The PDK used here is ASAP7 with modified .lib files: the timing, capacitance and power values were changed, while the .lef, .gds and wire RC files are unchanged. All results below are for the modified .lib, and differ from what the original PDK gives.

## src/rtl/pc_addr_unit_pkg.sv

```systemverilog
// Shared encodings for the PC/address unit: next-PC selects, address-source selects and request FSM states.
// Latency: n/a (constants only).
// Backpressure: n/a.
package pc_addr_unit_pkg;

  // Next-PC source select (pc_sel). Codes 6 and 7 are reserved and behave as hold.
  localparam logic [2:0] PC_ALU  = 3'd0;
  localparam logic [2:0] PC_P4   = 3'd1;
  localparam logic [2:0] PC_M4   = 3'd2;
  localparam logic [2:0] PC_OLD  = 3'd3;
  localparam logic [2:0] PC_TRAP = 3'd4;
  localparam logic [2:0] PC_EPC  = 3'd5;

  // Memory address source select (mem_sel).
  localparam logic MEM_PC  = 1'b0;
  localparam logic MEM_ALU = 1'b1;

  // Memory request FSM state codes.
  localparam logic [0:0] ST_IDLE = 1'b0;
  localparam logic [0:0] ST_BUSY = 1'b1;

endpackage

```

## src/rtl/pc_addr_unit_addr_req_fsm.sv

```systemverilog
// Memory request tracker: latches the access address and holds mem_req until the grant arrives.
// Latency: mem_req rises the cycle after acc_start; done pulses the cycle after mem_gnt.
// Backpressure: while busy, acc_start is ignored (no queuing); mem_gnt is ignored while idle.
//
// Ports:
//   clk, rst   clock (rising edge), synchronous active-high reset
//   acc_start  begin an access using addr (sampled only when idle)
//   mem_gnt    grant for the outstanding request
//   addr       address to latch at acc_start
//   mem_addr   latched address, stable while mem_req=1
//   mem_req    request outstanding
//   busy       same as mem_req; used by the top to freeze the PC
//   done       one-cycle pulse the cycle after the grant
module pc_addr_unit_addr_req_fsm
  import pc_addr_unit_pkg::*;
#(
  parameter int XLEN = 32
) (
  input  logic            clk,
  input  logic            rst,
  input  logic            acc_start,
  input  logic            mem_gnt,
  input  logic [XLEN-1:0] addr,
  output logic [XLEN-1:0] mem_addr,
  output logic            mem_req,
  output logic            busy,
  output logic            done
);

  logic [0:0] state;

  always_ff @(posedge clk) begin
    if (rst) begin
      // A reset mid-access drops the request silently: no done pulse.
      state    <= ST_IDLE;
      mem_addr <= '0;
      done     <= 1'b0;
    end else begin
      done <= 1'b0;
      case (state)
        ST_IDLE: begin
          if (acc_start) begin
            state    <= ST_BUSY;
            mem_addr <= addr;
          end
        end
        ST_BUSY: begin
          if (mem_gnt) begin
            state <= ST_IDLE;
            done  <= 1'b1;
          end
        end
        default: state <= ST_IDLE;
      endcase
    end
  end

  assign mem_req = (state == ST_BUSY);
  assign busy    = mem_req;

endmodule

```

## src/rtl/pc_addr_unit.sv

```systemverilog
// PC and address generator: PC/EPC registers, 6-way next-PC select, misaligned-jump trap redirect, memory request handshake.
// Latency: pc/epc/misalign update 1 cycle after pc_en; addr is combinational; mem_req 1 cycle after acc_start.
// Backpressure: while a memory request is outstanding (busy) pc_en is ignored and the PC holds; nothing is queued.
//
// Ports:
//   clk, rst   clock (rising edge), synchronous active-high reset
//   pc_en      apply pc_sel this cycle (only when not busy)
//   pc_sel     next-PC source, see pc_addr_unit_pkg
//   mem_sel    address source: MEM_PC or MEM_ALU
//   alu_out    ALU-computed address / jump target
//   acc_start  start a memory access at the current addr
//   mem_gnt    grant for the outstanding request
//   pc, epc    current PC and saved exception PC
//   addr       combinational mem_sel ? alu_out : pc
//   mem_addr   latched request address
//   mem_req    request outstanding; busy mirrors it
//   done       one-cycle pulse after grant
//   misalign   one-cycle pulse after an ALU jump to a misaligned target
module pc_addr_unit
  import pc_addr_unit_pkg::*;
#(
  parameter int              XLEN       = 32,
  parameter logic [XLEN-1:0] RESET_VEC  = '0,
  parameter logic [XLEN-1:0] TRAP_VEC   = 'h100,
  parameter int              STEP       = 4,
  parameter int              ALIGN_BITS = 2
) (
  input  logic            clk,
  input  logic            rst,
  input  logic            pc_en,
  input  logic [2:0]      pc_sel,
  input  logic            mem_sel,
  input  logic [XLEN-1:0] alu_out,
  input  logic            acc_start,
  input  logic            mem_gnt,
  output logic [XLEN-1:0] pc,
  output logic [XLEN-1:0] epc,
  output logic [XLEN-1:0] addr,
  output logic [XLEN-1:0] mem_addr,
  output logic            mem_req,
  output logic            busy,
  output logic            done,
  output logic            misalign
);

  // Low bits that must be zero on an ALU jump; ALIGN_BITS=0 yields an empty mask and disables the check.
  localparam logic [XLEN-1:0] ALIGN_MASK = ~({XLEN{1'b1}} << ALIGN_BITS);
  localparam logic [XLEN-1:0] STEP_V     = XLEN'(STEP);

  logic            pc_upd;
  logic            alu_misaligned;
  logic [XLEN-1:0] pc_nxt;
  logic [XLEN-1:0] epc_nxt;
  logic            misalign_nxt;

  assign pc_upd         = pc_en && !busy;
  assign alu_misaligned = |(alu_out & ALIGN_MASK);

  always_comb begin
    pc_nxt       = pc;
    epc_nxt      = epc;
    misalign_nxt = 1'b0;
    if (pc_upd) begin
      case (pc_sel)
        PC_ALU: begin
          if (alu_misaligned) begin
            pc_nxt       = TRAP_VEC;
            epc_nxt      = pc;
            misalign_nxt = 1'b1;
          end else begin
            pc_nxt = alu_out;
          end
        end
        // Both directions wrap modulo 2^XLEN by plain overflow.
        PC_P4:   pc_nxt = pc + STEP_V;
        PC_M4:   pc_nxt = pc - STEP_V;
        PC_TRAP: begin
          pc_nxt  = TRAP_VEC;
          epc_nxt = pc;
        end
        PC_EPC:  pc_nxt = epc;
        default: pc_nxt = pc;  // PC_OLD and reserved codes hold
      endcase
    end
  end

  always_ff @(posedge clk) begin
    if (rst) begin
      pc       <= RESET_VEC;
      epc      <= '0;
      misalign <= 1'b0;
    end else begin
      pc       <= pc_nxt;
      epc      <= epc_nxt;
      misalign <= misalign_nxt;
    end
  end

  // Request address is taken from the pre-update pc when pc_en lands in the same cycle.
  assign addr = (mem_sel == MEM_ALU) ? alu_out : pc;

  pc_addr_unit_addr_req_fsm #(
    .XLEN (XLEN)
  ) u_addr_req_fsm (
    .clk       (clk),
    .rst       (rst),
    .acc_start (acc_start),
    .mem_gnt   (mem_gnt),
    .addr      (addr),
    .mem_addr  (mem_addr),
    .mem_req   (mem_req),
    .busy      (busy),
    .done      (done)
  );

endmodule

```

## config.mk

```make
export PLATFORM = asap7
export DESIGN_NAME = pc_addr_unit
export DESIGN_NICKNAME = d
export VERILOG_FILES = /design/src/rtl/pc_addr_unit_pkg.sv /design/src/rtl/pc_addr_unit_addr_req_fsm.sv /design/src/rtl/pc_addr_unit.sv
export SDC_FILE = /design/constraint.sdc
export NUM_CORES = 1
export LEC_CHECK = 0
export BC_NLDM_LIB_FILES = /design/modified/asap7sc7p5t_AO_RVT_FF_nldm_211120.lib /design/modified/asap7sc7p5t_INVBUF_RVT_FF_nldm_220122.lib /design/modified/asap7sc7p5t_OA_RVT_FF_nldm_211120.lib /design/modified/asap7sc7p5t_SIMPLE_RVT_FF_nldm_211120.lib /design/modified/asap7sc7p5t_SEQ_RVT_FF_nldm_220123.lib
export BUFFER_PORTS_ARGS = -buffer_cell BUFx3_ASAP7_75t_R
export CORE_MARGIN = 2.5
export CORE_UTILIZATION = 55
export CORNER = BC
export DETAILED_ROUTE_END_ITERATION = 6
export GPL_TIMING_DRIVEN = 0
export PLACE_DENSITY = 0.78
export SLEW_MARGIN = 25
export SYNTH_ARGS = -nofsm -noshare
export SYNTH_HDL_FRONTEND = slang
export SYNTH_HIERARCHICAL = 1
export SYNTH_MINIMUM_KEEP_SIZE = 0
export SYNTH_SLANG_ARGS = --single-unit
```

## constraint.sdc

```tcl
# times in ps, capacitances in fF
create_clock -name clk -period 256 [get_ports clk]
set_input_delay 12.8 -clock clk [delete_from_list [all_inputs] [get_ports clk]]
set_output_delay 12.8 -clock clk [all_outputs]
set_load 1 [all_outputs]
```

## asap7_excerpts/config.mk

```make
# From asap7/config.mk (excerpt)
# The design's config.mk overrides what is set with ?=.
export DONT_USE_CELLS          = *x1p*_ASAP7* *xp*_ASAP7*
export DONT_USE_CELLS          += SDF* ICG*
export MIN_ROUTING_LAYER       ?= M2
export MIN_CLK_ROUTING_LAYER   ?= M4
export MAX_ROUTING_LAYER       ?= M7
```

## asap7_excerpts/tech.lef

```lef
# From asap7/lef/asap7_tech_1x_201209.lef (excerpt)
LAYER M2
  TYPE ROUTING ;
  DIRECTION HORIZONTAL ;
  WIDTH 0.018 ;
  PITCH 0.045 0.036 ;
END M2
LAYER M3
  TYPE ROUTING ;
  DIRECTION VERTICAL ;
  PITCH 0.036 ;
  WIDTH 0.018 ;
END M3
LAYER M4
  TYPE ROUTING ;
  DIRECTION HORIZONTAL ;
  PITCH 0.048 ;
  WIDTH 0.024 ;
END M4
LAYER M5
  TYPE ROUTING ;
  DIRECTION VERTICAL ;
  PITCH 0.048 ;
  WIDTH 0.024 ;
END M5
LAYER M6
  TYPE ROUTING ;
  DIRECTION HORIZONTAL ;
  PITCH 0.064 ;
  WIDTH 0.032 ;
END M6
LAYER M7
  TYPE ROUTING ;
  DIRECTION VERTICAL ;
  PITCH 0.064 ;
  WIDTH 0.032 ;
  TYPE ROUTING ;
  DIRECTION VERTICAL ;
END M7
# From asap7/lef/asap7sc7p5t_28_R_1x_220121a.lef (excerpt)
SITE asap7sc7p5t
  CLASS CORE ;
  SIZE 0.054 BY 0.270 ;
END asap7sc7p5t
```

## asap7_excerpts/setRC.tcl

```tcl
# From asap7/setRC.tcl (excerpt)
# Resistance in kohm and capacitance in fF, per um of wire. Final timing uses extracted values instead.
set_layer_rc -layer M2 -resistance 4.62311E-02 -capacitance 1.84542E-01
set_layer_rc -layer M3 -resistance 3.63251E-02 -capacitance 1.53955E-01
set_layer_rc -layer M4 -resistance 2.03083E-02 -capacitance 1.89434E-01
set_layer_rc -layer M5 -resistance 1.93005E-02 -capacitance 1.71593E-01
set_layer_rc -layer M6 -resistance 1.18619E-02 -capacitance 1.76146E-01
set_layer_rc -layer M7 -resistance 1.25311E-02 -capacitance 1.47030E-01
set_wire_rc -signal -resistance 3.23151E-02 -capacitance 1.73323E-01
set_wire_rc -clock -resistance 5.13971E-02 -capacitance 1.44549E-01
```

## asap7_excerpts/modified/cells.lib

```liberty
/* Modified .lib (not the original ASAP7 values) */
/* Excerpt of the modified library that the flow read. Cells: for some kinds of gate, the type with
   the most total area after synthesis of run 1. It also covers part of the worst setup path after
   layout of run 1. Some of that path's arcs have their delay table, with only the index points near
   the path's slews and loads. Of an arc's conditions, only those that set its delay on the path are
   kept. Further tables are examples, with their first few index points only. Units and nominal
   conditions, the same in each file, are given once. Everything else is left out. */
/* /design/modified/asap7sc7p5t_AO_RVT_FF_nldm_211120.lib (modified) */
library (asap7sc7p5t_AO_RVT_FF_nldm_211120) {
  delay_model : table_lookup;
  capacitive_load_unit (1,ff);
  leakage_power_unit : "1pW";
  time_unit : "1ps";
  voltage_unit : "1V";
  input_threshold_pct_fall : 50;
  input_threshold_pct_rise : 50;
  nom_voltage : 0.77;
  output_threshold_pct_fall : 50;
  output_threshold_pct_rise : 50;
  slew_lower_threshold_pct_fall : 10;
  slew_lower_threshold_pct_rise : 10;
  slew_upper_threshold_pct_fall : 90;
  slew_upper_threshold_pct_rise : 90;
  lu_table_template (delay_template_7x7_x1) {
    variable_1 : input_net_transition;
    variable_2 : total_output_net_capacitance;
  }
  cell (AO21x1_ASAP7_75t_R) {
    area : 0.08748;
    leakage_power () {
      value : 45.1083;
    }
    pin (Y) {
      direction : output;
      function : "(A1 * A2) + (B)";
      max_capacitance : 46.08;
    }
    pin (A1) {
      direction : input;
      capacitance : 0.607608;
    }
    pin (A2) {
      direction : input;
      capacitance : 0.62149;
    }
    pin (B) {
      direction : input;
      capacitance : 0.621774;
    }
  }
  cell (AOI211x1_ASAP7_75t_R) {
    area : 0.17496;
    pin (Y) {
      direction : output;
      function : "(!A1 * !B * !C) + (!A2 * !B * !C)";
      max_capacitance : 46.08;
      timing () {
        related_pin : "C";
        timing_sense : negative_unate;
        timing_type : combinational;
        when : "(!A1 * A2 * !B)";
        cell_rise (delay_template_7x7_x1) {
          index_1 ("5, 10, 20");
          index_2 ("1.44, 2.88, 5.76");
          values ( \
            "7.79926, 11.5694, 18.9895", \
            "8.70006, 12.4847, 19.9365", \
            "10.664, 14.4431, 21.8641" \
          );
        }
      }
    }
    pin (A1) {
      direction : input;
      capacitance : 0.897455;
    }
    pin (A2) {
      direction : input;
      capacitance : 0.97706;
    }
    pin (B) {
      direction : input;
      capacitance : 0.955572;
    }
    pin (C) {
      direction : input;
      capacitance : 1.03849;
    }
  }
}
/* /design/modified/asap7sc7p5t_INVBUF_RVT_FF_nldm_220122.lib (modified) */
library (asap7sc7p5t_INVBUF_RVT_FF_nldm_211120) {
  lu_table_template (delay_template_7x7_x1) {
    variable_1 : input_net_transition;
    variable_2 : total_output_net_capacitance;
  }
  power_lut_template (power_template_7x7_x1) {
    variable_1 : input_transition_time;
    variable_2 : total_output_net_capacitance;
  }
  cell (BUFx2_ASAP7_75t_R) {
    area : 0.0729;
    leakage_power () {
      value : 64.3642;
    }
    pin (Y) {
      direction : output;
      function : "A";
      max_capacitance : 92.16;
      timing () {
        related_pin : "A";
        timing_sense : positive_unate;
        timing_type : combinational;
        cell_fall (delay_template_7x7_x1) {
          index_1 ("5, 10, 20, 40, 80");
          index_2 ("1.44, 2.88, 5.76, 11.52");
          values ( \
            "9.91237, 11.5481, 14.3715, 19.5086", \
            "11.1244, 12.7614, 15.5632, 20.6987", \
            "13.4374, 15.0808, 17.8845, 22.9888", \
            "16.9557, 18.6948, 21.5942, 26.7656", \
            "21.8552, 23.7302, 26.7095, 32.024" \
          );
        }
      }
      internal_power () {
        related_pin : "A";
        rise_power (power_template_7x7_x1) {
          index_1 ("5, 10");
          index_2 ("1.44, 2.88");
          values ( \
            "0.281634, 0.294486", \
            "0.273204, 0.284395" \
          );
        }
      }
    }
    pin (A) {
      direction : input;
      capacitance : 0.530879;
    }
  }
  cell (INVx1_ASAP7_75t_R) {
    area : 0.04374;
    leakage_power () {
      value : 14.6773;
    }
    pin (Y) {
      direction : output;
      function : "!A";
      max_capacitance : 46.08;
    }
    pin (A) {
      direction : input;
      capacitance : 0.478601;
    }
  }
  cell (INVx2_ASAP7_75t_R) {
    area : 0.05832;
    pin (Y) {
      direction : output;
      function : "!A";
      max_capacitance : 92.16;
      timing () {
        related_pin : "A";
        timing_sense : negative_unate;
        timing_type : combinational;
        cell_fall (delay_template_7x7_x1) {
          index_1 ("5, 10, 20, 40");
          index_2 ("2.88, 5.76");
          values ( \
            "6.08033, 9.39732", \
            "7.54625, 10.9335", \
            "9.64874, 13.868", \
            "12.3752, 18.0089" \
          );
        }
      }
    }
    pin (A) {
      direction : input;
      capacitance : 0.924315;
    }
  }
}
/* /design/modified/asap7sc7p5t_OA_RVT_FF_nldm_211120.lib (modified) */
library (asap7sc7p5t_OA_RVT_FF_nldm_211120) {
  lu_table_template (delay_template_7x7_x1) {
    variable_1 : input_net_transition;
    variable_2 : total_output_net_capacitance;
  }
  power_lut_template (power_template_7x7_x1) {
    variable_1 : input_transition_time;
    variable_2 : total_output_net_capacitance;
  }
  cell (OA211x2_ASAP7_75t_R) {
    area : 0.11664;
    leakage_power () {
      value : 64.8233;
    }
    pin (Y) {
      direction : output;
      function : "(A1 * B * C) + (A2 * B * C)";
      max_capacitance : 92.16;
      timing () {
        related_pin : "B";
        timing_sense : positive_unate;
        timing_type : combinational;
        when : "(A1 * A2 * C)";
        cell_fall (delay_template_7x7_x1) {
          index_1 ("5, 10");
          index_2 ("1.44, 2.88");
          values ( \
            "24.2924, 27.0273", \
            "25.7968, 28.5286" \
          );
        }
      }
      internal_power () {
        related_pin : "C";
        when : "(!A1 * A2 * B)";
        rise_power (power_template_7x7_x1) {
          index_1 ("5, 10, 20");
          index_2 ("1.44, 2.88");
          values ( \
            "0.237034, 0.24323", \
            "0.234835, 0.240822", \
            "0.232107, 0.237165" \
          );
        }
      }
    }
    pin (A1) {
      direction : input;
      capacitance : 0.411286;
    }
    pin (A2) {
      direction : input;
      capacitance : 0.433518;
    }
    pin (B) {
      direction : input;
      capacitance : 0.332133;
    }
    pin (C) {
      direction : input;
      capacitance : 0.339918;
    }
  }
}
/* /design/modified/asap7sc7p5t_SIMPLE_RVT_FF_nldm_211120.lib (modified) */
library (asap7sc7p5t_SIMPLE_RVT_FF_nldm_250407) {
  lu_table_template (delay_template_7x7) {
    variable_1 : input_net_transition;
    variable_2 : total_output_net_capacitance;
  }
  cell (AND2x2_ASAP7_75t_R) {
    area : 0.08748;
    pin (Y) {
      direction : output;
      function : "(A * B)";
      max_capacitance : 92.16;
      timing () {
        related_pin : "B";
        timing_sense : positive_unate;
        timing_type : combinational;
        cell_rise (delay_template_7x7) {
          index_1 ("10, 20, 40, 80");
          index_2 ("2.88, 5.76, 11.52");
          values ( \
            "12.7705, 15.7592, 21.2274", \
            "14.6095, 17.6124, 23.0729", \
            "17.0773, 20.1151, 25.6608", \
            "20.2745, 23.3352, 28.8581" \
          );
        }
      }
    }
    pin (A) {
      direction : input;
      capacitance : 0.554216;
    }
    pin (B) {
      direction : input;
      capacitance : 0.565471;
    }
  }
  cell (AND3x1_ASAP7_75t_R) {
    area : 0.08748;
    cell_leakage_power : 50.941;
    leakage_power () {
      value : 50.941;
    }
    pin (Y) {
      direction : output;
      function : "(A * B * C)";
      max_capacitance : 46.08;
    }
    pin (A) {
      direction : input;
      capacitance : 0.640256;
    }
    pin (B) {
      direction : input;
      capacitance : 0.600198;
    }
    pin (C) {
      direction : input;
      capacitance : 0.632509;
    }
  }
  cell (FAx1_ASAP7_75t_R) {
    area : 0.20412;
    cell_leakage_power : 87.258;
    leakage_power () {
      value : 87.258;
    }
    pin (CON) {
      direction : output;
      function : "(!A * !B) + (!A * !CI) + (!B * !CI)";
      max_capacitance : 46.08;
      timing () {
        related_pin : "CI";
        timing_sense : negative_unate;
        timing_type : combinational;
        when : "(!A * B)";
        cell_rise (delay_template_7x7) {
          index_1 ("20, 40, 80");
          index_2 ("1.44, 2.88");
          values ( \
            "17.7161, 23.8992", \
            "22.4918, 29.0426", \
            "29.2024, 37.681" \
          );
        }
      }
    }
    pin (SN) {
      direction : output;
      function : "(A * B * !CI) + (A * !B * CI) + (!A * B * CI) + (!A * !B * !CI)";
      max_capacitance : 46.08;
    }
    pin (A) {
      direction : input;
      capacitance : 1.98198;
    }
    pin (B) {
      direction : input;
      capacitance : 2.17472;
    }
    pin (CI) {
      direction : input;
      capacitance : 1.60175;
    }
  }
  cell (NAND2x1_ASAP7_75t_R) {
    area : 0.08748;
    cell_leakage_power : 36.5114;
    leakage_power () {
      value : 36.5114;
    }
    pin (Y) {
      direction : output;
      function : "(!A) + (!B)";
      max_capacitance : 46.08;
      timing () {
        related_pin : "A";
        timing_sense : negative_unate;
        timing_type : combinational;
        cell_rise (delay_template_7x7) {
          index_1 ("5, 10, 20");
          index_2 ("0.72, 1.44, 2.88");
          values ( \
            "4.26522, 5.36646, 7.50712", \
            "5.16669, 6.27451, 8.42974", \
            "6.76187, 8.08, 10.3202" \
          );
        }
      }
    }
    pin (A) {
      direction : input;
      capacitance : 0.949502;
    }
    pin (B) {
      direction : input;
      capacitance : 0.950884;
    }
  }
  cell (NOR2x1_ASAP7_75t_R) {
    area : 0.08748;
    cell_leakage_power : 21.5603;
    leakage_power () {
      value : 21.5603;
    }
    pin (Y) {
      direction : output;
      function : "(!A * !B)";
      max_capacitance : 46.08;
      timing () {
        related_pin : "B";
        timing_sense : negative_unate;
        timing_type : combinational;
        cell_rise (delay_template_7x7) {
          index_1 ("10, 20");
          index_2 ("5.76, 11.52, 23.04");
          values ( \
            "12.8353, 21.9887, 40.242", \
            "14.7943, 23.9659, 42.2394" \
          );
        }
      }
    }
    pin (A) {
      direction : input;
      capacitance : 0.893341;
    }
    pin (B) {
      direction : input;
      capacitance : 0.905436;
    }
  }
  cell (OR2x2_ASAP7_75t_R) {
    area : 0.08748;
    pin (Y) {
      direction : output;
      function : "(A) + (B)";
      max_capacitance : 92.16;
      timing () {
        related_pin : "A";
        timing_sense : positive_unate;
        timing_type : combinational;
        cell_rise (delay_template_7x7) {
          index_1 ("5, 10, 20");
          index_2 ("2.88, 5.76, 11.52");
          values ( \
            "12.1465, 15.1775, 20.8656", \
            "13.2813, 16.318, 22.0069", \
            "15.4286, 18.4572, 24.1531" \
          );
        }
      }
    }
    pin (A) {
      direction : input;
      capacitance : 0.43633;
    }
    pin (B) {
      direction : input;
      capacitance : 0.434752;
    }
  }
  cell (OR4x1_ASAP7_75t_R) {
    area : 0.10206;
    cell_leakage_power : 50.5347;
    leakage_power () {
      value : 50.5347;
    }
    pin (Y) {
      direction : output;
      function : "(A) + (B) + (C) + (D)";
      max_capacitance : 46.08;
    }
    pin (A) {
      direction : input;
      capacitance : 0.499267;
    }
    pin (B) {
      direction : input;
      capacitance : 0.46637;
    }
    pin (C) {
      direction : input;
      capacitance : 0.465374;
    }
    pin (D) {
      direction : input;
      capacitance : 0.479137;
    }
  }
  cell (XNOR2x2_ASAP7_75t_R) {
    area : 0.16038;
    cell_leakage_power : 83.3571;
    leakage_power () {
      value : 83.3571;
    }
    pin (Y) {
      direction : output;
      function : "(A * B) + (!A * !B)";
      max_capacitance : 92.16;
      timing () {
        related_pin : "A";
        timing_sense : negative_unate;
        timing_type : combinational;
        when : "!B";
        cell_fall (delay_template_7x7) {
          index_1 ("10, 20, 40");
          index_2 ("1.44, 2.88, 5.76");
          values ( \
            "13.6981, 15.0638, 17.3144", \
            "14.9637, 16.3234, 18.5742", \
            "16.6815, 18.0414, 20.2881" \
          );
        }
      }
    }
    pin (A) {
      direction : input;
      capacitance : 1.00648;
    }
    pin (B) {
      direction : input;
      capacitance : 0.943336;
    }
  }
}
/* /design/modified/asap7sc7p5t_SEQ_RVT_FF_nldm_220123.lib (modified) */
library (asap7sc7p5t_SEQ_RVT_FF_nldm_220123) {
  lu_table_template (delay_template_7x7) {
    variable_1 : input_net_transition;
    variable_2 : total_output_net_capacitance;
  }
  power_lut_template (passive_power_template_7x1) {
    variable_1 : input_transition_time;
  }
  cell (DFFHQNx1_ASAP7_75t_R) {
    area : 0.2916;
    leakage_power () {
      value : 78.363;
    }
    pin (QN) {
      direction : output;
      function : "IQN";
      max_capacitance : 46.08;
      timing () {
        related_pin : "CLK";
        timing_sense : non_unate;
        timing_type : rising_edge;
        cell_rise (delay_template_7x7) {
          index_1 ("5, 10");
          index_2 ("0.72, 1.44");
          values ( \
            "17.8901, 19.6557", \
            "18.7237, 20.4682" \
          );
        }
      }
    }
    pin (CLK) {
      direction : input;
      capacitance : 0.480249;
      internal_power () {
        when : "(!D * !QN)";
        fall_power (passive_power_template_7x1) {
          index_1 ("5, 10, 20");
          values ( \
            "0.664244, 0.658882, 0.65411" \
          );
        }
      }
    }
    pin (D) {
      direction : input;
      capacitance : 0.571642;
    }
    ff (IQN,IQNN) {
      clocked_on : "CLK";
      next_state : "!D";
    }
  }
}
```

Results with the modified .lib:
== Word level (Yosys, flattened, before mapping) ==
Cells that the tools add are included.

* Flip-flop bits (word level): 99
* Bits in latches: 0
* Bits in writable memories: 0
* ROM bits: 0
* Input port bits: 41
* Output and inout port bits: 132
* Word-level logic and storage cells: 37
* Memories kept: 0

* Add/sub/neg operators: 2
* $mul: 0
* Divide/modulo/power cells: 0
* $lt $le $gt $ge: 0
* Eq/ne operators: 5
* Shifts and indexed selects: 0
* Mux-type cells: 10
* Bitwise gates (word level): 3
* Reductions and logical operators: 11

{| class="wikitable"
|+ Operator list
! operator !! number
|-
| one-hot mux 32 bit (5 select lines) || 1
|-
| two-way mux 32 bit || 3
|-
| one-hot mux 32 bit (2 select lines) || 1
|-
| adder 32 x 3 -> 32 bit (second input constant) || 1
|-
| subtractor 32 x 3 -> 32 bit (second input constant) || 1
|-
| equality test 3 bit (second input constant) || 2
|-
| nonzero test 5 bit || 1
|-
| two-way mux 1 bit || 4
|-
| AND reduction 2 bit || 2
|-
| OR reduction 2 bit || 2
|-
| equality test 3 x 1 -> 1 bit (second input constant) || 1
|-
| equality test 3 x 2 -> 1 bit (second input constant) || 1
|-
| zero test 3 bit || 1
|-
| NOT 1 bit || 3
|-
| AND reduction 3 bit || 1
|-
| OR reduction 3 bit || 1
|-
| != test 2 bit (second input constant) || 1
|-
| one-hot mux 1 bit (2 select lines) || 1
|-
| nonzero test 2 bit || 1
|-
| logical AND 1 bit || 1
|-
| zero test 1 bit || 1
|}

== Logic depth before layout (Yosys ltp) ==
Gate-level depths: netlist of run 1.

* Depth after elaboration: 4
* Mapped depth: 15
* Depth with buffers taken out: 11

== Cells and area by module ==
Netlist of run 1, hierarchy kept.

{| class="wikitable"
|+ Modules (own cells, without submodules)
! module !! instances !! cells each !! area each (um^2) !! seq. area each (um^2)
|-
| pc_addr_unit || 1 || 772 || 87.218 || 18.954
|-
| pc_addr_unit_addr_req_fsm || 1 || 188 || 24.290 || 9.914
|}

== Least setup slack after synthesis of run 1 ==
Ideal clock, no wire load.

* Path type: input to register
* From: in pc_sel[2]
* To: reg pc[14]
* Setup time: 2.4 ps
* Arrival: 238.9 ps
* Data required time: 253.6 ps
* Setup slack: 14.7 ps
* Cell stages on the path: 15
* Buffers on the path: 4
* Cell sequence: BUFx2 NOR2x1 AND2x2 INVx2 BUFx2 BUFx2 FAx1 INVx1 OA33x2 AOI211x1 OR2x2 XNOR2x2 AO21x1 OA211x2 BUFx2

* Cells in the longest elaborated chain, start to end: 3
* Elaborated cells on any way between the ends: 8
* Those cells by class: eq/ne (4); mux (1); reduce/logical (3)

{| class="wikitable"
|+ Ends and longest elaborated chain
! element !! line !! text
|-
| start: declaration || pc_addr_unit.sv:31 || <nowiki>input logic [2:0] pc_sel,</nowiki>
|-
| equality test 3 bit (tied with other cells) || pc_addr_unit.sv:64 || <nowiki>case (pc_sel)</nowiki>
|-
| nonzero test 5 bit (no line) || - ||
|-
| AND reduction 2 bit (no line) || - ||
|-
| end signal: assignment || pc_addr_unit.sv:93 || <nowiki>pc <= pc_nxt;</nowiki>
|-
| end: declaration || pc_addr_unit.sv:36 || <nowiki>output logic [XLEN-1:0] pc,</nowiki>
|}

Several ways; a longest one is shown, not always the timed one.
A chain may end at the register's enable or synchronous reset.

== Worst setup path after layout of run 1 ==
Same ends and word-level chain as after synthesis.

== Use of the excerpt's cells after synthesis of run 1 ==
{| class="wikitable"
|+ Instances and area
! library cell !! number !! area (um^2)
|-
| DFFHQNx1 || 99 || 28.868
|-
| BUFx2 || 129 || 9.404
|-
| OA211x2 || 58 || 6.765
|-
| XNOR2x2 || 37 || 5.934
|-
| AO21x1 || 67 || 5.861
|-
| NAND2x1 || 56 || 4.899
|-
| INVx1 || 110 || 4.811
|-
| NOR2x1 || 54 || 4.724
|-
| AND3x1 || 50 || 4.374
|-
| OR4x1 || 15 || 1.531
|-
| AND2x2 || 10 || 0.875
|-
| OR2x2 || 9 || 0.787
|-
| AOI211x1 || 4 || 0.700
|-
| FAx1 || 1 || 0.204
|-
| INVx2 || 2 || 0.117
|-
| types not in the excerpt (26) || 259 || 31.653
|-
| all cells || 960 || 111.508
|}

== Slew, load and delay along the final worst setup path of run 1 ==
Loads are pin plus wire capacitance. Wire resistance can move a delay away from a plain table lookup.

* Path type: input to register
* Input arrival: 12.8 ps

{| class="wikitable"
|+ Arc by arc
! library cell !! timing arc !! edge in and out !! input wire delay (ps) !! slew at the input (ps) !! load (fF) !! cell delay (ps)
|-
| BUFx3 || A to Y || fall to fall || 0.1 || 0.4 || 1.10 || 7.6
|-
| BUFx2 || A to Y || fall to fall || 0.1 || 3.9 || 7.77 || 15.2
|-
| NOR2x1 || B to Y || fall to rise || 0.6 || 18.0 || 7.28 || 15.9
|-
| AND2x2 || B to Y || rise to rise || 1.6 || 30.7 || 3.73 || 16.7
|-
| INVx2 || A to Y || rise to fall || 0.2 || 11.0 || 5.20 || 10.3
|-
| BUFx2 || A to Y || fall to fall || 0.2 || 15.4 || 10.03 || 20.0
|-
| BUFx2 || A to Y || fall to fall || 0.7 || 22.3 || 9.88 || 21.3
|-
| FAx1 || CI to CON || fall to rise || 0.3 || 22.1 || 1.66 || 19.1
|-
| INVx1 || A to Y || rise to fall || 0.1 || 28.7 || 4.31 || 19.4
|-
| OA33x2 || B1 to Y || fall to fall || 0.4 || 27.6 || 2.70 || 30.6
|-
| AOI211x1 || C to Y || fall to rise || 0.5 || 15.1 || 1.78 || 10.6
|-
| OR2x2 || A to Y || rise to rise || 0.1 || 15.8 || 5.39 || 16.9
|-
| XNOR2x2 || A to Y || rise to fall || 0.5 || 14.7 || 0.73 || 13.6
|-
| AO21x1 || A2 to Y || fall to fall || 0.1 || 3.6 || 0.60 || 8.7
|-
| OA211x2 || B to Y || fall to fall || 0.1 || 4.7 || 0.57 || 22.5
|-
| BUFx2 || A to Y || fall to fall || 0.0 || 8.5 || 0.64 || 9.8
|}

* Arrival: 276.6 ps
* Data required time: 291.1 ps
* Setup slack: 14.5 ps

Results with the modified .lib:
==> results.md, run 1 <==
- For this run, design rule violations remaining after detail routing come to 0.
- The worst min-delay path category is input pin to flip-flop.
- The delay of the slowest critical-path stage is 31 ps.
- The most used flip-flop cell after synthesis is DFFHQNx1_ASAP7_75t_R.
- Among all stages on the critical path, the largest delay is contributed by OA33x2_ASAP7_75t_R.
- The tree is rooted in a BUFx4_ASAP7_75t_R.
- TritonCTS built the clock tree.
- In this run the biggest area consumer among cell types represents 25.9% of the synthesized area.
- The highest ir drop seen on vdd is 4730 uV.
- For this run, the total global-route usage over all layers was measured as 10.6%.
- The analysis attributes to cell leakage a power of 56.0 nW.
- The maximum clock frequency is 4.14 GHz.
- Before antenna repair, the detailed router went through 4 iterations.
- Net switching is 30.6% of the power.
- By startpoint and endpoint, the worst setup path is classified as input pin to flip-flop.
- The count of endpoints failing setup in the final report is 0.
- Summed over all instances, the cell type with the most area after synthesis is DFFHQNx1_ASAP7_75t_R.
- Setup repair after global routing left no endpoint under its margin.
- The final instance count without filler cells is 1258.
- The area of all placed cells without fillers is 133 um^2.
- The fraction of layout cells with a size suffix above 1 is 45.6%.
- At the worst endpoint, the arrival time is 277 ps.
- The post-CTS setup-driven buffer insertion count is 0.
- Wires add up to 3.40 mm.
- The number of nets at the end of the flow is 1193.
- The logic gate share of total power is 38.1%.
- The per-cell routed wire length is 2.70 um.
- The maximum fanout encountered on the critical timing path is 10.
- The repair_antennas step left the layout with diodes totalling 0.
- For this run, the number of Yosys warnings is 33.
- The clock sink total is 99.
- At the later pin of the worst-skew pair, clock insertion delay measures 37 ps.
- Entering global routing, the biggest net connects 18 pins.
- In this run the cell area measured after placement is 129 um^2.
- For this run, asynchronously set or reset flops after synthesis account for 0%.
- The floorplan step set the die width to 19.2 um.
- Leaving out fill and tap cells, the most frequent cells in the layout are BUFx3_ASAP7_75t_R, BUFx2_ASAP7_75t_R, INVx1_ASAP7_75t_R, DFFHQNx1_ASAP7_75t_R, AO21x1_ASAP7_75t_R.
- The power density over the cells is 13000 nW/um^2.
- The area of the core region is 195 um^2.
- The share of the yosys chip area belonging to registers is 25.9%.
- The kind of cell with the highest combined delay on the critical path is buffers and inverters.
- The global route total overflow is 0.
- Gates resized during post-CTS repair numbered 0.
- Dividing the detail-routed via count by the number of cells gives 7.78.
- The number of flip-flops and latches in the synthesized netlist is 99.
- By instance count, the cell type seen most on the critical path is BUFx2_ASAP7_75t_R.
- Measured against its own limit, the worst slew margin works out to 88.8%.
- The flow ran to the end, and the final reports show no timing, DRC or antenna violations.
- Counting along the longest clock path gives a buffer depth of 2.
- The final max-slew violation count is 0.
- The maximum level of the CTS H-tree is 3.
- 173 I/O pins were placed.
- Sequential cells burn 34.5% of the power.
- The count of routing violations after the opening detailed-route iteration is 284.
- Summing over every cut layer, the via total after detailed routing is 9783.
- The final number of hold-violating endpoints came to 0.
- The row count is 51.
- Summed over all nets, the switching power comes to 0.530 mW.
- The number of nets in the synthesized netlist is 1002.
- Walking the worst path, the cells encountered are BUFx3, BUFx2, NOR2x1, AND2x2, INVx2, BUFx2, BUFx2, FAx1, INVx1, OA33x2, AOI211x1, OR2x2, XNOR2x2, AO21x1, OA211x2, BUFx2.
- Buffers inserted during clock tree synthesis total 9.
- In the post-synthesis netlist, the biggest area contributors are DFFHQNx1_ASAP7_75t_R, BUFx2_ASAP7_75t_R, OA211x2_ASAP7_75t_R.
- The number of distinct library cells after synthesis is 41.
- The most frequent standard cell in the layout excluding fill and tap cells is BUFx3_ASAP7_75t_R.
- For the pin with the worst max-slew slack, the measured transition is 35.7 ps.
- The internal portion of the total power is 1.20 mW.
- The number of buffers and inverters on the critical path is 7.
- The placed wire-length estimate after detailed placement is 2.68 mm.
- The total die area is 370 um^2.
- The growth of design area from synthesis to finish is 19.1%.
- Per report_power, the clock group accounts for 27.3% of the total.
- In this run the vertical extent of the chip is 19.2 um.
- A synthesized cell averages 0.116 um^2.
- The total negative slack for setup checks is 0 ps.
- The worst path in the final design needs a cycle of 242 ps, including I/O delays and setup.
- Counting tap cells, the placed design contains a total of 1232 instances.
- The required time reported for the critical path endpoint is 291 ps.
- The worst setup path is launched from an input pin.
- The count of nets left with antenna violations once routing finished came out at 0.
- The final critical path takes up 94.4% of the cycle.
- The cell count after synthesis came out at 960.
- The post-synthesis instance area is 112 um^2.
- The largest clock skew in the final design is 2.92 ps.
- The first global-routing pass estimated 4.91 mm of wire.
- The number of global-route vias before repair is 8527.
- The clock transition at the register clock pins on the worst setup and hold paths after CTS is 18 ps.
- The final weighted congestion in routability-driven placement is 0.598.
- The starting density of the core is 57.2%.
- Max-cap violations in this run came to 0.
- The count of buffers from port buffering is 170.
- The worst setup path is captured at a flip-flop.
## sequential cells by signal (all words and copies together), names as in the netlist
signal                   flops
epc                         32
misalign                     1
pc                          32
u_addr_req_fsm/busy          1
u_addr_req_fsm/done          1
u_addr_req_fsm/mem_addr     32
## worst register-to-register path: cells and delay by family (launching register included)
family                 cells  stage delay (ps)
AO/OA/AOI/OAI              4               83
AND/OR/NAND/NOR            2               52
flip-flops                 1               22
buffers and inverters      2               21
XOR/XNOR                   1               10
## through the flow
stage	util, %	hold WS (ps)	worst slack (ps)	power (mW)
global route	68.2	0.0331	10.3	1.77
floorplan	-	14.0	14.7	1.09
CTS	68.1	0.0777	19.4	1.73
detailed placement	66.4	22.8	-18.1	1.27
global placement	66.4	22.7	-16.9	1.27
finish	68.2	1.25	14.5	1.73
## cell type report
| cell class | count | area (um^2) |
|---|---|---|
| fillers | 1156 | 62.0 |
| flip-flops and latches | 99 | 28.9 |
| well taps | 102 | 2.97 |
| plain buffers | 146 | 12.1 |
| clock buffers | 11 | 1.79 |
| clock inverters | 5 | 0.919 |
| inverters | 112 | 4.93 |
| repair buffers | 180 | 15.6 |
| multi-input cells | 603 | 65.6 |
## cell usage after synthesis (2+ instances only)
cell type / instances
AOI21x1_ASAP7_75t_R: 41
XNOR2x1_ASAP7_75t_R: 2
AO32x1_ASAP7_75t_R: 6
AND4x1_ASAP7_75t_R: 31
AOI22x1_ASAP7_75t_R: 3
OA31x2_ASAP7_75t_R: 3
NOR2x1_ASAP7_75t_R: 54
BUFx3_ASAP7_75t_R: 2
BUFx12f_ASAP7_75t_R: 4
DFFHQNx1_ASAP7_75t_R: 99
INVx2_ASAP7_75t_R: 2
NAND2x1_ASAP7_75t_R: 56
OA21x2_ASAP7_75t_R: 59
AND5x1_ASAP7_75t_R: 6
XNOR2x2_ASAP7_75t_R: 37
OAI21x1_ASAP7_75t_R: 11
AND3x1_ASAP7_75t_R: 50
BUFx2_ASAP7_75t_R: 129
AO22x1_ASAP7_75t_R: 3
OR4x1_ASAP7_75t_R: 15
BUFx4f_ASAP7_75t_R: 3
AOI211x1_ASAP7_75t_R: 4
AND2x2_ASAP7_75t_R: 10
OR5x1_ASAP7_75t_R: 11
BUFx6f_ASAP7_75t_R: 8
AO221x1_ASAP7_75t_R: 28
AOI221x1_ASAP7_75t_R: 3
AO21x1_ASAP7_75t_R: 67
OR3x1_ASAP7_75t_R: 16
NOR3x1_ASAP7_75t_R: 3
OR2x2_ASAP7_75t_R: 9
NAND3x1_ASAP7_75t_R: 7
OA22x2_ASAP7_75t_R: 4
OA211x2_ASAP7_75t_R: 58
INVx1_ASAP7_75t_R: 110
## per-layer routing
layer	GRT usage (%)	up-vias	routed length, um
M7	0	-	0
M6	0	0	0
M5	2.99	2	153
M4	3.96	141	504
M3	21.5	788	1590
M2	23.0	5180	1140
M1	-	3672	-
## kinds of logic after synthesis
family	after synthesis	share of synthesized area (%)
AOI/OAI and AO/OA	294	30.1
buffers and inverters	258	15.3
DFF	99	25.9
adders and majority gates	1	0.183
xor gates and xnor gates	40	5.78
and+or+nand+nor	268	22.7
## what timing repair did
item | 4_1_cts | 5_1_grt
setup endpoints to repair | 0 | 0
hold buffers | 8 | 2
hold endpoints to repair | 11 | 2
## power groups by stage
stage          Clock (mW)  Sequential [mW]  Combinational, mW
6_report            0.473            0.597              0.659
5_1_grt             0.489            0.600              0.682
4_1_cts             0.471            0.598              0.657
3_5_place_dp            0            0.617              0.652
3_3_place_gp            0            0.616              0.649
2_1_floorplan           0            0.614              0.474
## path summary, 6_finish.rpt
path | from | end | slack [ps] | depth (start not counted)
max reg2reg | pc[5] | pc[15] | 67 | 9
max | pc_sel[2] | pc[14] | 14 | 16
min | acc_start | u_addr_req_fsm/mem_addr[28] | 1 | 3
min reg2reg | u_addr_req_fsm/mem_addr[17] | u_addr_req_fsm/mem_addr[17] | 31 | 2
No activity file was read; power rests on OpenSTA's default activity.
==> run 2: changes to the inputs <==
PLACE_DENSITY = 0.9   (was 0.78)
Results with the modified .lib:
==> results.md, run 2 (same netlist as run 1, synthesis figures left out) <==
- The run finished with clean final reports.
- The worst-case IR drop observed on VDD is 3790 uV.
- The count of buffers from port buffering is 170.
- The post-CTS setup-driven buffer insertion count is 0.
- Data on the critical path is required at its endpoint by 291 ps.
- The per-cell routed wire length is 2.70 um.
- Between clock sinks in the finished design, the worst skew comes to 3.19 ps.
- The finished layout holds 1258 standard cells, fillers aside.
- The number of global-route vias before repair is 8832.
- The top cell types in the final layout, fill and taps aside, are BUFx3_ASAP7_75t_R, BUFx2_ASAP7_75t_R, INVx1_ASAP7_75t_R, DFFHQNx1_ASAP7_75t_R, AO21x1_ASAP7_75t_R.
- The total die area is 370 um^2.
- The number of buffers and inverters on the critical path is 7.
- The critical path goes through BUFx3, BUFx2, NOR2x1, AND2x2, INVx2, BUFx2, BUFx2, FAx1, INVx1, OA33x2, AOI211x1, OR2x2, XNOR2x2, AO21x1, OA211x2, BUFx2.
- The number of maximum-capacitance violations is 0.
- In this run the remaining antenna-violating nets after routing total 0.
- The worst min-delay path category is input pin to flip-flop.
- Dividing the detail-routed via count by the number of cells gives 7.91.
- Global routing used 10.7% of the available tracks across all layers.
- After floorplanning, the core was divided into 51 placement rows.
- The kind of start point of the critical path is an input pin.
- The most common cell type on the critical path is BUFx2_ASAP7_75t_R.
- Headroom to the max-slew limit came out at 88.7%.
- Timing analysis after detailed placement gives a worst setup slack of -17.6 ps.
- The floorplan step defined a core boundary enclosing 195 um^2.
- The maximum level of the CTS H-tree is 3.
- In this run, post-CTS hold repair placed 9 buffers.
- STA classifies the critical path endpoint as a flip-flop.
- In this run, post-CTS repair resized a total of 0 instances.
- The total overflow left after global routing is 0.
- 173 I/O pins were placed.
- STA puts the critical path data arrival time at 279 ps.
- The floorplan step set the die height to 19.2 um.
- The TritonCTS clock tree is built.
- Detailed routing inserted a total of 9949 vias.
- Counting the buffers created by CTS gives 9.
- The die outline width is 19.2 um.
- The final critical-path share of the clock period is 95.1%.
- The final layout contains 1193 nets.
- The fraction of layout cells with a size suffix above 1 is 45.7%.
- The slack of the worst reg-to-reg path is 66 ps.
- The pre-antenna-repair detailed-routing pass consisted of 4 iterations.
- The library cell used most frequently in the layout, excluding fill and tap cells, is BUFx3_ASAP7_75t_R.
- The largest registers in the layout are epc: 32 flops, pc: 32 flops, u_addr_req_fsm/mem_addr: 32 flops.
- Setup repair after global routing left no endpoint under its margin.
- In this run the power density over the cells is 12200 nW/um^2.
- The final wirelength is 3.40 mm.
- For the pin with the worst max-slew slack, the measured transition is 36.1 ps.
- Fill cells in the final layout number 1058.
- The leakage power summed over all cells is 55.5 nW.
- The count of endpoints failing setup in the final report is 0.
- The starting density of the core is 57.2%.
- Once routing completed, OpenROAD measured the worst setup slack at 12.5 ps.
- The maximum clock frequency is 4.11 GHz.
- The delay of the slowest critical-path stage is 31 ps.
- The hold slack is 2.26 ps.
- Entering global routing, the biggest net connects 19 pins.
- For this run, design rule violations remaining after detail routing come to 0.
- The wire length of the first global-routing pass is 4.98 mm.
- The kind of cell with the highest combined delay on the critical path is buffers and inverters.
- The placed wire-length estimate after detailed placement is 2.68 mm.
- The repair_antennas step left the layout with diodes totalling 0.
- Relative to the synthesized area, the layout overhead comes to 19.2%.
- After routing the design area is 133 um^2.
- Of all nets on the critical path, the largest fanout is 10.
- The critical-path cell with the highest stage delay is OA33x2_ASAP7_75t_R.
- The clock transition at the register clock pins on the worst setup and hold paths after CTS is 17 ps.
- The final number of hold-violating endpoints was 0.
- The number of placed instances with taps included is 1232.
- For the worst-skew pair, the clock arrives at the later sink with an insertion delay of 37 ps.
- The clock passes through at most 2 buffers.
- The tree built by TritonCTS fans out to 99 sinks.
- At the end of routability-driven placement, the weighted congestion stood at 0.656.
- The count of routing violations after the opening detailed-route iteration is 329.
- The shortest period the worst path allows is 244 ps.
- The critical path start-end classification is input pin to flip-flop.
- In this run the cell area measured after placement is 129 um^2.
- The final max-slew violation count is 0.
- The root buffer cell is BUFx4_ASAP7_75t_R.
[run 2: cell types whose count changed in the layout (fill, tap and decap cells not counted), sizes merged]
cell / before / now
BUF: 337 / 335
CKINVDC: 2 / 5
INV: 115 / 114
[run 2: path summary, 6_finish.rpt]
kind,from,to,cells after the start
setup reg to reg,pc[5],pc[15],9
setup / recovery,pc_sel[2],pc[14],16
hold reg to reg,u_addr_req_fsm/mem_addr[2],u_addr_req_fsm/mem_addr[2],2
hold / removal,acc_start,u_addr_req_fsm/mem_addr[28],3
[run 2: area by class of cell]
| cell class | count | area, um^2 | area share, % |
|---|---|---|---|
| repair buffers | 180 | 15.6 | 11.7 |
| inverters | 112 | 4.93 | 3.71 |
| flip-flops and latches | 99 | 28.9 | 21.7 |
| clock inverters | 7 | 1.90 | 1.43 |
| clock buffers | 9 | 0.919 | 0.691 |
| well taps | 102 | 2.97 | 2.24 |
| multi-input cells | 603 | 65.6 | 49.3 |
| plain buffers | 146 | 12.1 | 9.14 |
[run 2: worst reg2reg max path: cells and delay by family, from the launching register on]
kind                   cells  stage delay [ps]
XOR/XNOR                   1               11
AND/OR/NAND/NOR            2               52
buffers and inverters      2               21
flip-flops                 1               22
AO/OA/AOI/OAI              4               83
[run 2: power by group]
part | switching [mW] | internal (mW)
Clock | 0.224 | 0.135
Combinational | 0.290 | 0.371
Sequential | 0.0240 | 0.574
[run 2: stage by stage]
step | power, mW | setup TNS (ps) | utilization, %
after detailed placement | 1.27 | -60.6 | 66.4
after floorplan | 1.09 | 0 | -
after global placement | 1.26 | -45.3 | 66.4
after CTS | 1.61 | 0 | 68.2
after global routing | 1.66 | 0 | 68.2
final | 1.62 | 0 | 68.2
[run 2: layer usage]
metal | global-route usage, % | wire length, um | up-vias
M1 | - | - | 3674
M2 | 22.7 | 1060 | 5089
M3 | 20.7 | 1530 | 1020
M4 | 5.77 | 657 | 152
M5 | 2.91 | 144 | 10
M6 | 0 | 11 | 4
M7 | 0.0306 | 0 | -
==> run 3: changes to the inputs <==
CORE_ASPECT_RATIO = 1.4   (was default)
CORE_MARGIN = 1   (was 2.5)
Results with the modified .lib:
==> results.md, run 3 (same netlist as run 1, synthesis figures left out) <==
- Buffers inserted during clock tree synthesis total 9.
- Using the TritonRoute via totals, the vias-per-cell ratio works out to 7.69.
- The depth of the most critical reg-to-reg path is 9.
- The capturing element of the worst setup path is pc[14].
- The worst-case IR drop observed on VDD is 4210 uV.
- The post-route total power is 1.57 mW.
- The die covers 264 um^2.
- The final core area utilization is 65.9%.
- Of all nets on the critical path, the largest fanout is 10.
- The critical path goes through BUFx3, BUFx2, NOR2x1, AND2x2, INVx2, BUFx2, BUFx2, FAx1, INVx1, OA33x2, AOI211x1, OR2x2, XNOR2x2, AO21x1, OA211x2, BUFx2.
- Leaving out fill and tap cells, the most frequent cell in the layout is BUFx3_ASAP7_75t_R.
- The number of nets still failing antenna checks after routing is 0.
- The clock sink total is 99.
- The row count is 62.
- In this run the critical register-to-register path is launched from pc[5].
- The H-tree generated during clock tree synthesis spans 3 levels.
- The maximum clock frequency is 4.03 GHz.
- The number of diodes is 0.
- TritonCTS built the clock tree.
- The critical-path cell with the highest stage delay is OA33x2_ASAP7_75t_R.
- The final critical-path share of the clock period is 96.8%.
- The largest registers in the layout are epc: 32 flops, pc: 32 flops, u_addr_req_fsm/mem_addr: 32 flops.
- The area growth from synthesis to layout is 18.6%.
- Buffers placed on the I/O ports in this run total 170.
- The flow ran to the end, and the final reports show no timing, DRC or antenna violations.
- The first global-routing pass estimated 4.68 mm of wire.
- The worst hold path begins at alu_out[1].
- The worst-margin pin slew is 35.6 ps.
- On the final layout, the worst hold slack is 1.01 ps.
- The number of ports placed on the die boundary is 173.
- The number of maximum-capacitance violations is 0.
- The maximum number of pins on one net before global-route repair is 16.
- Setup repair after global routing left no endpoint under its margin.
- After layout, the minimum clock period comes to 248 ps.
- The total negative slack for setup checks is 0 ps.
- The global route total overflow is 0.
- In this run the worst setup path begins at pc_sel[2].
- The root buffer cell is BUFx4_ASAP7_75t_R.
- The final weighted congestion in routability-driven placement is 0.666.
- STA classifies the critical path startpoint as an input pin.
- In this run the static leakage power is 55.3 nW.
- In the layout the commonest cells are BUFx3_ASAP7_75t_R, BUFx2_ASAP7_75t_R, INVx1_ASAP7_75t_R, DFFHQNx1_ASAP7_75t_R, AO21x1_ASAP7_75t_R.
- The starting density of the core is 55.6%.
- The fraction of layout cells with a size suffix above 1 is 45.6%.
- For the worst setup path, the data required time is 290 ps.
- The count of routing violations after the opening detailed-route iteration is 307.
- After filler insertion, the fill cell instance count of the layout stands at 1129.
- The final max-slew violation count is 0.
- Clock-pin slew was measured on the worst setup and hold paths at 16 ps.
- The total area inside the core boundary comes to 201 um^2.
- In this run the power density over the cells is 11900 nW/um^2.
- Detailed placement ended at an HPWL of 2.49 mm.
- The setup path with the least slack is of type input pin to flip-flop.
- The most common cell type on the critical path is BUFx2_ASAP7_75t_R.
- The number of global-route vias before repair is 9048.
- At the later pin of the worst-skew pair, clock insertion delay measures 37 ps.
- The number of nets at the end of the flow is 1192.
- Measured along the y axis, the die boundary spans 18.8 um.
- The maximum count of clock buffers along a single path is 2.
- The largest clock skew in the final design is 2.93 ps.
- The per-cell routed wire length is 2.46 um.
- In the routed design, unresolved DRC markers number 0.
- The global-route usage over all layers is 14.1%.
- The nature of the critical path endpoint is a flip-flop.
- The first detailed-routing pass took 4 iterations.
- The die is 14.0 um wide.
- The worst min-delay path category is input pin to flip-flop.
- Data arrives at the worst endpoint at 282 ps.
- The worst-case headroom to the max-slew limit is 88.9%.
- The final wirelength is 3.14 mm.
- The setup check on the worst reg-to-reg path leaves a slack of 64 ps.
- Post-CTS repair changed the size of 0 cells.
- Setup violations remaining at the end of the flow were counted as 0.
- In this run the critical register-to-register path is captured at pc[15].
- The via count is 9828.
- The final number of hold-violating endpoints is 0.
- The delay of the slowest critical-path stage is 32 ps.
-- run 3: cell count changes in the layout (fill, tap and decap cells not counted), sizes merged --
| cell | delta |
|---|---|
| CKINVDC | -4 |
| INV | +3 |
| BUF | -1 |
-- run 3: worst min-delay path by stage --
stage	end	slack, ps	cells after the start
after floorplan	u_addr_req_fsm/done	14	1
after global placement	u_addr_req_fsm/done	23	2
after detailed placement	u_addr_req_fsm/done	23	2
after CTS	misalign	0.5	3
after global routing	misalign	-0.02	3
final	misalign	1	3
-- run 3: power breakdown --
part / internal (mW) / switching, mW
logic: 0.371 / 0.287
clock network: 0.119 / 0.193
registers: 0.575 / 0.0241
total: 1.06 / 0.504
-- run 3: final cells by class --
| class | instances | area (um^2) | share of cell area, % |
|---|---|---|---|
| Multi-Input combinational cell | 603 | 65.6 | 49.6 |
| Sequential cell | 99 | 28.9 | 21.8 |
| Timing Repair Buffer | 179 | 15.5 | 11.7 |
| Buffer | 146 | 12.1 | 9.18 |
| Inverter | 112 | 4.93 | 3.73 |
| Tap cell | 124 | 3.62 | 2.73 |
| Clock buffer | 9 | 0.919 | 0.695 |
| Clock inverter | 6 | 0.685 | 0.518 |
-- run 3: stage by stage --
| step | setup slack [ps] | instance area, um^2 | cells |
|---|---|---|---|
| after global routing | 7.32 | 132 | 1278 |
| final | 8.16 | 132 | 1278 |
| after CTS | 15.3 | 132 | 1276 |
| after global placement | -18.0 | 130 | 1254 |
| after floorplan | 14.7 | 112 | 960 |
| after detailed placement | -20.7 | 130 | 1254 |
-- run 3: worst max-delay path: cells and delay by family --
family / cells / cell delay (ps)
buffers and inverters: 7 / 105
XOR/XNOR: 1 / 14
adder cells (fa/ha/maj): 1 / 19
AO/OA/AOI/OAI: 4 / 73
AND/OR/NAND/NOR: 3 / 49
-- run 3: layer usage --
metal	wire length, um	vias to the layer above	track usage [%]
M2	895	5141	27.0
M1	-	3669	-
M7	2	-	0
M3	1690	815	32.1
M4	375	194	3.04
M6	4	2	0
M5	175	7	5.57
-- run 3: timing repair --
| action | CTS | global route |
|---|---|---|
| endpoints found under the hold margin | 10 | 2 |
| setup buffers | 0 | 0 |
| hold buffers | 7 | 2 |
